==> src/rtl/ram_bank_arbiter.sv <==
// Two-port arbiter for the byte-banked RAM: one access per cycle, round-robin
// tie-break, bounded lock ownership, per-bank write steering, 1-cycle read tracking.
module ram_bank_arbiter #(
  parameter int ADDR_WIDTH = 14,
  parameter int MAX_LOCK   = 16
) (
  input  logic                  clk,
  input  logic                  reset_n,
  input  logic                  req_0,
  input  logic                  req_1,
  input  logic                  lock_0,
  input  logic                  lock_1,
  input  logic                  we_0,
  input  logic                  we_1,
  input  logic [3:0]            be_0,
  input  logic [3:0]            be_1,
  input  logic [ADDR_WIDTH-1:0] addr_0,
  input  logic [ADDR_WIDTH-1:0] addr_1,
  input  logic [31:0]           wdata_0,
  input  logic [31:0]           wdata_1,
  output logic                  ack_0,
  output logic                  ack_1,
  output logic                  rvalid_0,
  output logic                  rvalid_1,
  output logic [31:0]           rdata_0,
  output logic [31:0]           rdata_1,
  output logic [ADDR_WIDTH-1:0] mem_addr,
  output logic [31:0]           mem_din,
  output logic [3:0]            mem_we,
  input  logic [31:0]           mem_dout
);
  localparam int         NUM_LANES = 4;
  localparam logic [7:0] LOCK_MAX  = 8'(MAX_LOCK);

  typedef enum logic [1:0] {OWN_NONE, OWN_P0, OWN_P1} own_e;

  own_e                  owner_q, owner_d;
  logic [7:0]            lock_cnt_q, lock_cnt_d;
  logic                  last_q, last_d;
  logic [ADDR_WIDTH-1:0] addr_q;
  logic [1:0]            rvalid_q;

  logic [1:0]                 req, lock, we;
  logic [1:0][3:0]            be;
  logic [1:0][ADDR_WIDTH-1:0] addr;
  logic [1:0][31:0]           wdata;

  assign req   = {req_1, req_0};
  assign lock  = {lock_1, lock_0};
  assign we    = {we_1, we_0};
  assign be    = {be_1, be_0};
  assign addr  = {addr_1, addr_0};
  assign wdata = {wdata_1, wdata_0};

  logic own_vld, own_idx, oth_idx;
  logic gnt, win, forced;

  assign own_vld = (owner_q != OWN_NONE);
  assign own_idx = (owner_q == OWN_P1);
  assign oth_idx = ~own_idx;

  // Priority: locked owner, forced rotation at the lock bound, single request, tie.
  always_comb begin
    gnt    = 1'b0;
    win    = 1'b0;
    forced = 1'b0;
    if (reset_n && (req != 2'b00)) begin
      gnt = 1'b1;
      if (own_vld && req[own_idx] && lock[own_idx] &&
          ((lock_cnt_q < LOCK_MAX) || !req[oth_idx])) begin
        win = own_idx;
      end else if (own_vld && (lock_cnt_q == LOCK_MAX) && req[oth_idx]) begin
        win    = oth_idx;
        forced = 1'b1;
      end else if (req == 2'b11) begin
        win = ~last_q;
      end else begin
        win = req[1];
      end
    end
  end

  always_comb begin
    owner_d    = owner_q;
    lock_cnt_d = lock_cnt_q;
    last_d     = last_q;
    if (own_vld && !req[own_idx]) begin
      owner_d    = OWN_NONE;
      lock_cnt_d = 8'd0;
    end
    if (gnt) begin
      last_d = win;
      if (forced) begin
        owner_d    = OWN_NONE;
        lock_cnt_d = 8'd0;
      end else if (lock[win]) begin
        if (own_vld && (own_idx == win)) begin
          lock_cnt_d = (lock_cnt_q < LOCK_MAX) ? lock_cnt_q + 8'd1 : lock_cnt_q;
        end else begin
          // Acquiring grant counts toward the bound.
          owner_d    = win ? OWN_P1 : OWN_P0;
          lock_cnt_d = 8'd1;
        end
      end else if (own_vld && (own_idx == win)) begin
        owner_d    = OWN_NONE;
        lock_cnt_d = 8'd0;
      end
    end
  end

  always_ff @(posedge clk or negedge reset_n) begin
    if (!reset_n) begin
      owner_q    <= OWN_NONE;
      lock_cnt_q <= 8'd0;
      last_q     <= 1'b1;
      addr_q     <= '0;
      rvalid_q   <= 2'b00;
    end else begin
      owner_q    <= owner_d;
      lock_cnt_q <= lock_cnt_d;
      last_q     <= last_d;
      if (gnt) addr_q <= addr[win];
      rvalid_q   <= {gnt & win & ~we[1], gnt & ~win & ~we[0]};
    end
  end

  assign ack_0    = gnt & ~win;
  assign ack_1    = gnt & win;
  assign rvalid_0 = rvalid_q[0];
  assign rvalid_1 = rvalid_q[1];
  assign rdata_0  = mem_dout;
  assign rdata_1  = mem_dout;
  assign mem_addr = gnt ? addr[win] : addr_q;

  for (genvar k = 0; k < NUM_LANES; k++) begin : g_lane
    assign mem_din[8*k +: 8] = wdata[win][8*k +: 8];
    assign mem_we[k]         = gnt & we[win] & be[win][k];
  end
endmodule
==> config.mk <==
export PLATFORM = ihp-sg13g2
export DESIGN_NAME = ram_bank_arbiter
export DESIGN_NICKNAME = d
export VERILOG_FILES = /design/src/rtl/ram_bank_arbiter.sv
export SDC_FILE = /design/constraint.sdc
export NUM_CORES = 1
export LEC_CHECK = 0
export BUFFER_PORTS_ARGS = -buffer_cell sg13g2_buf_2
export CAP_MARGIN = 0
export CORE_AREA = 20 20 152 155
export DETAILED_ROUTE_END_ITERATION = 8
export DIE_AREA = 0 0 172 175
export SLEW_MARGIN = 20
export SYNTH_ARGS = -nofsm -noshare
export SYNTH_HDL_FRONTEND = slang
export SYNTH_SLANG_ARGS = --single-unit
==> constraint.sdc <==
create_clock -name clk -period 3.7 [get_ports clk]
set_input_delay 0.37 -clock clk [delete_from_list [all_inputs] [get_ports clk]]
set_output_delay 0.37 -clock clk [all_outputs]
set_load 0.03 [all_outputs]
==> flow_summary.ini <==
[run_status]
run_status = finished, final reports clean

[synth]
synth_warnings = 1
synthDistinctLibCells = 30
synth_top_area_share_pct = 31.2
synth_cells = 283
yosys.area.top_type = dfrbpq_1
ys_ff_latch = 27
syn_nets = 423
seq_area_frac_synth_pct = 31.2
syn_area_per_cell_um2 = 15.0
synth_area_mm2 = 0.00425
synth.area.top_cells = dfrbpq_1 31%, mux2_1 29%, buf_1 11%, o21ai_1 3.6%, a21oi_1 2.8%

[die]
die_w_um = 172
coreArea_mm2 = 0.0174
rows = 35
tap_cells = 0
start_util_pct = 24.4
pin_count = 258
die_area_mm2 = 0.0301
die_h_um = 175

[placement]
hpwl_um = 10700
globalplace.congestion = 0.555
io_buffer_count = 161
dpl_worst_slack_ns = 1.32

[layout]
final_common_cell = buf_2
fill_cells = 1162
nNetsFinal = 535
most-common-layout-cells = 161 x buf_2, 68 x mux2_1, 27 x dfrbpq_1, 18 x buf_1, 17 x o21ai_1
drive_gt1_share_pct = 44.2
diodes = 0
areaGrowthSynthToFinish_pct = 24.4

[clock_tree]
cts_inserted_buffers = 5
cts_resized = 0
cts_setup_buffers = 0
clkTransAtPathRegs_ns = 0.04
clock_sinks = 27
cts_max_path_buffers = 2
worstSkewPairLatency_ns = 0.19
cts_tree = done
clockRootBuffer = buf_4
htree_num_levels = 2
cts_hold_buffers = 0

[global_routing]
grt_use_total_pct = 4.83
grt_max_degree = 9
first_global_vias = 2260
antenna_found_initial = 0
grt_overflow = 0
grt_pass1_wl_um = 16500

[detailed_routing]
drcViolationCount = 0
drt-initial-drc-count = 100
drt_wl_total_um = 12100
wl_metal2_um = 5700
num_vias = 2245
metal4WireLength_um = 74
drt_first_pass_iters = 4
routed_via_density = 5.70
dr_wl_metal3_um = 6280
antenna_left = 0
wl_per_cell_um = 30.6

[sta]
fmax_mhz = 391
rsz0062_at_grt = false
fin_ws_ns = 1.14
maxSlewViolCount = 0
tightest_slew_ns = 0.372
slew_headroom_pct = 85.2
setup_tns_ns = 0
fin_worst_skew_ns = 0.00628
hold_viol_final = 0
drv_fanout = 0
setup_viol = 0
period_share_pct = 69.1
period_minus_slack_ns = 2.56

[power]
p_per_area_mw_per_mm2 = 153
peakVddDrop_uv = 1520
p_total_uw = 809
leakage_uw = 0.790

[critical_path]
cpPeakStageDelay_ns = 0.28
required_ns = 3.33
crit_path_end = mem_din[24]
crit_slowest_cell = a21o_1
startpoint = lock_cnt_q[7]
end_kind = output port
crit_chain = nor3_2 -> nand4_1 -> a22oi_1 -> a21o_1 -> nand2_2 -> inv_8 -> buf_1 -> buf_1 -> mux2_1 -> buf_2
startpoint_type = register
crit_path_frequent_cell = buf_1
r2r_cells = 8
regToRegEndpoint = addr_q[8]
crit_type = reg -> out
r2r_slack_ns = 1.77
cp_max_fo = 8
cp.arrival_ns = 2.19
r2r-start = lock_cnt_q[7]

[hold_path]
hold_class = reg -> reg

[run]
drv_cap = 0
-- cells by family after synthesis --
kind of cell / share of synthesized area (%)
AO/OA/AOI/OAI: 8.84
buffers and inverters: 17.0
flip-flops: 31.2
multiplexers: 29.1
AND/OR/NAND/NOR: 13.9
-- report_power, final --
group / internal, µW / total [µW] / switching, µW
sequential: 433 / 442 / 8.33
clock: 50.8 / 111 / 59.1
combinational: 119 / 257 / 138
total: 603 / 809 / 205
-- state kept, by name, indices dropped and copies added, names as in the netlist --
signal      flops
rvalid_q        2
last_q          1
addr_q         14
owner_q         2
lock_cnt_q      8
-- area by class of cell --
type                            count  area [µm²]  area share [%]
Multi-Input combinational cell    168        2200            41.7
Inverter                           14        88.9            1.68
Clock inverter                      1        5.44           0.103
Sequential cell                    27        1320            25.0
Clock buffer                        5        72.6            1.37
Timing Repair Buffer              179        1590            30.1
-- synth_stat cells --
library cell   n
buf_1         67
inv_8          1
buf_4          2
nor2b_2        1
nor2b_1        1
a22oi_1        2
a21oi_2        2
nor3_2         2
nand3b_1       1
a21oi_1       13
a21o_1         3
mux2_1        68
inv_1         13
nand4_1        2
nand3_1       12
nor2_1        12
and4_1         3
and3_1         1
nor4_1         3
and2_1         5
dfrbpq_1      27
o21ai_1       17
nand2_2        1
buf_8          5
nor3_1         7
nand2b_1       1
a221oi_1       1
or2_1          1
nand2_1        8
nor4_2         1
-- routing by layer --
layer	GRT usage, %	vias up	part of all wire [%]
Metal5	0	-	0
Metal4	0.0149	0	0.61
Metal3	8.56	20	52
Metal2	10.9	1062	47
Metal1	-	1163	-
-- worst min path at each step --
stage                              from             to  cells past startpoint
after floorplan           lock_cnt_q[5]  lock_cnt_q[5]                      2
after global placement    lock_cnt_q[6]  lock_cnt_q[6]                      2
after detailed placement  lock_cnt_q[5]  lock_cnt_q[5]                      2
after CTS                 lock_cnt_q[5]  lock_cnt_q[5]                      2
after global routing      lock_cnt_q[5]  lock_cnt_q[5]                      2
final                     lock_cnt_q[7]  lock_cnt_q[7]                      2
-- critical path: cells and delay by family, from the launching register on --
family / cells / cell delay, ns
muxes: 1 / 0.22
DFF: 1 / 0.20
and+or+nand+nor: 3 / 0.52
AOI/OAI and AO/OA: 2 / 0.50
buffers and inverters: 4 / 0.55
-- stage by stage --
| step | utilization, % | area (µm²) | std cells | hold WS (ns) |
|---|---|---|---|---|
| 2_1_floorplan | - | 4250 | 283 | 0.274 |
| 3_3_place_gp | 29.9 | 5200 | 388 | 0.287 |
| 3_5_place_dp | 29.9 | 5200 | 388 | 0.291 |
| 4_1_cts | 30.4 | 5280 | 394 | 0.305 |
| 5_1_grt | 30.4 | 5280 | 394 | 0.313 |
| 6_report | 30.4 | 5280 | 394 | 0.304 |
(Power assumes the default switching activity.)
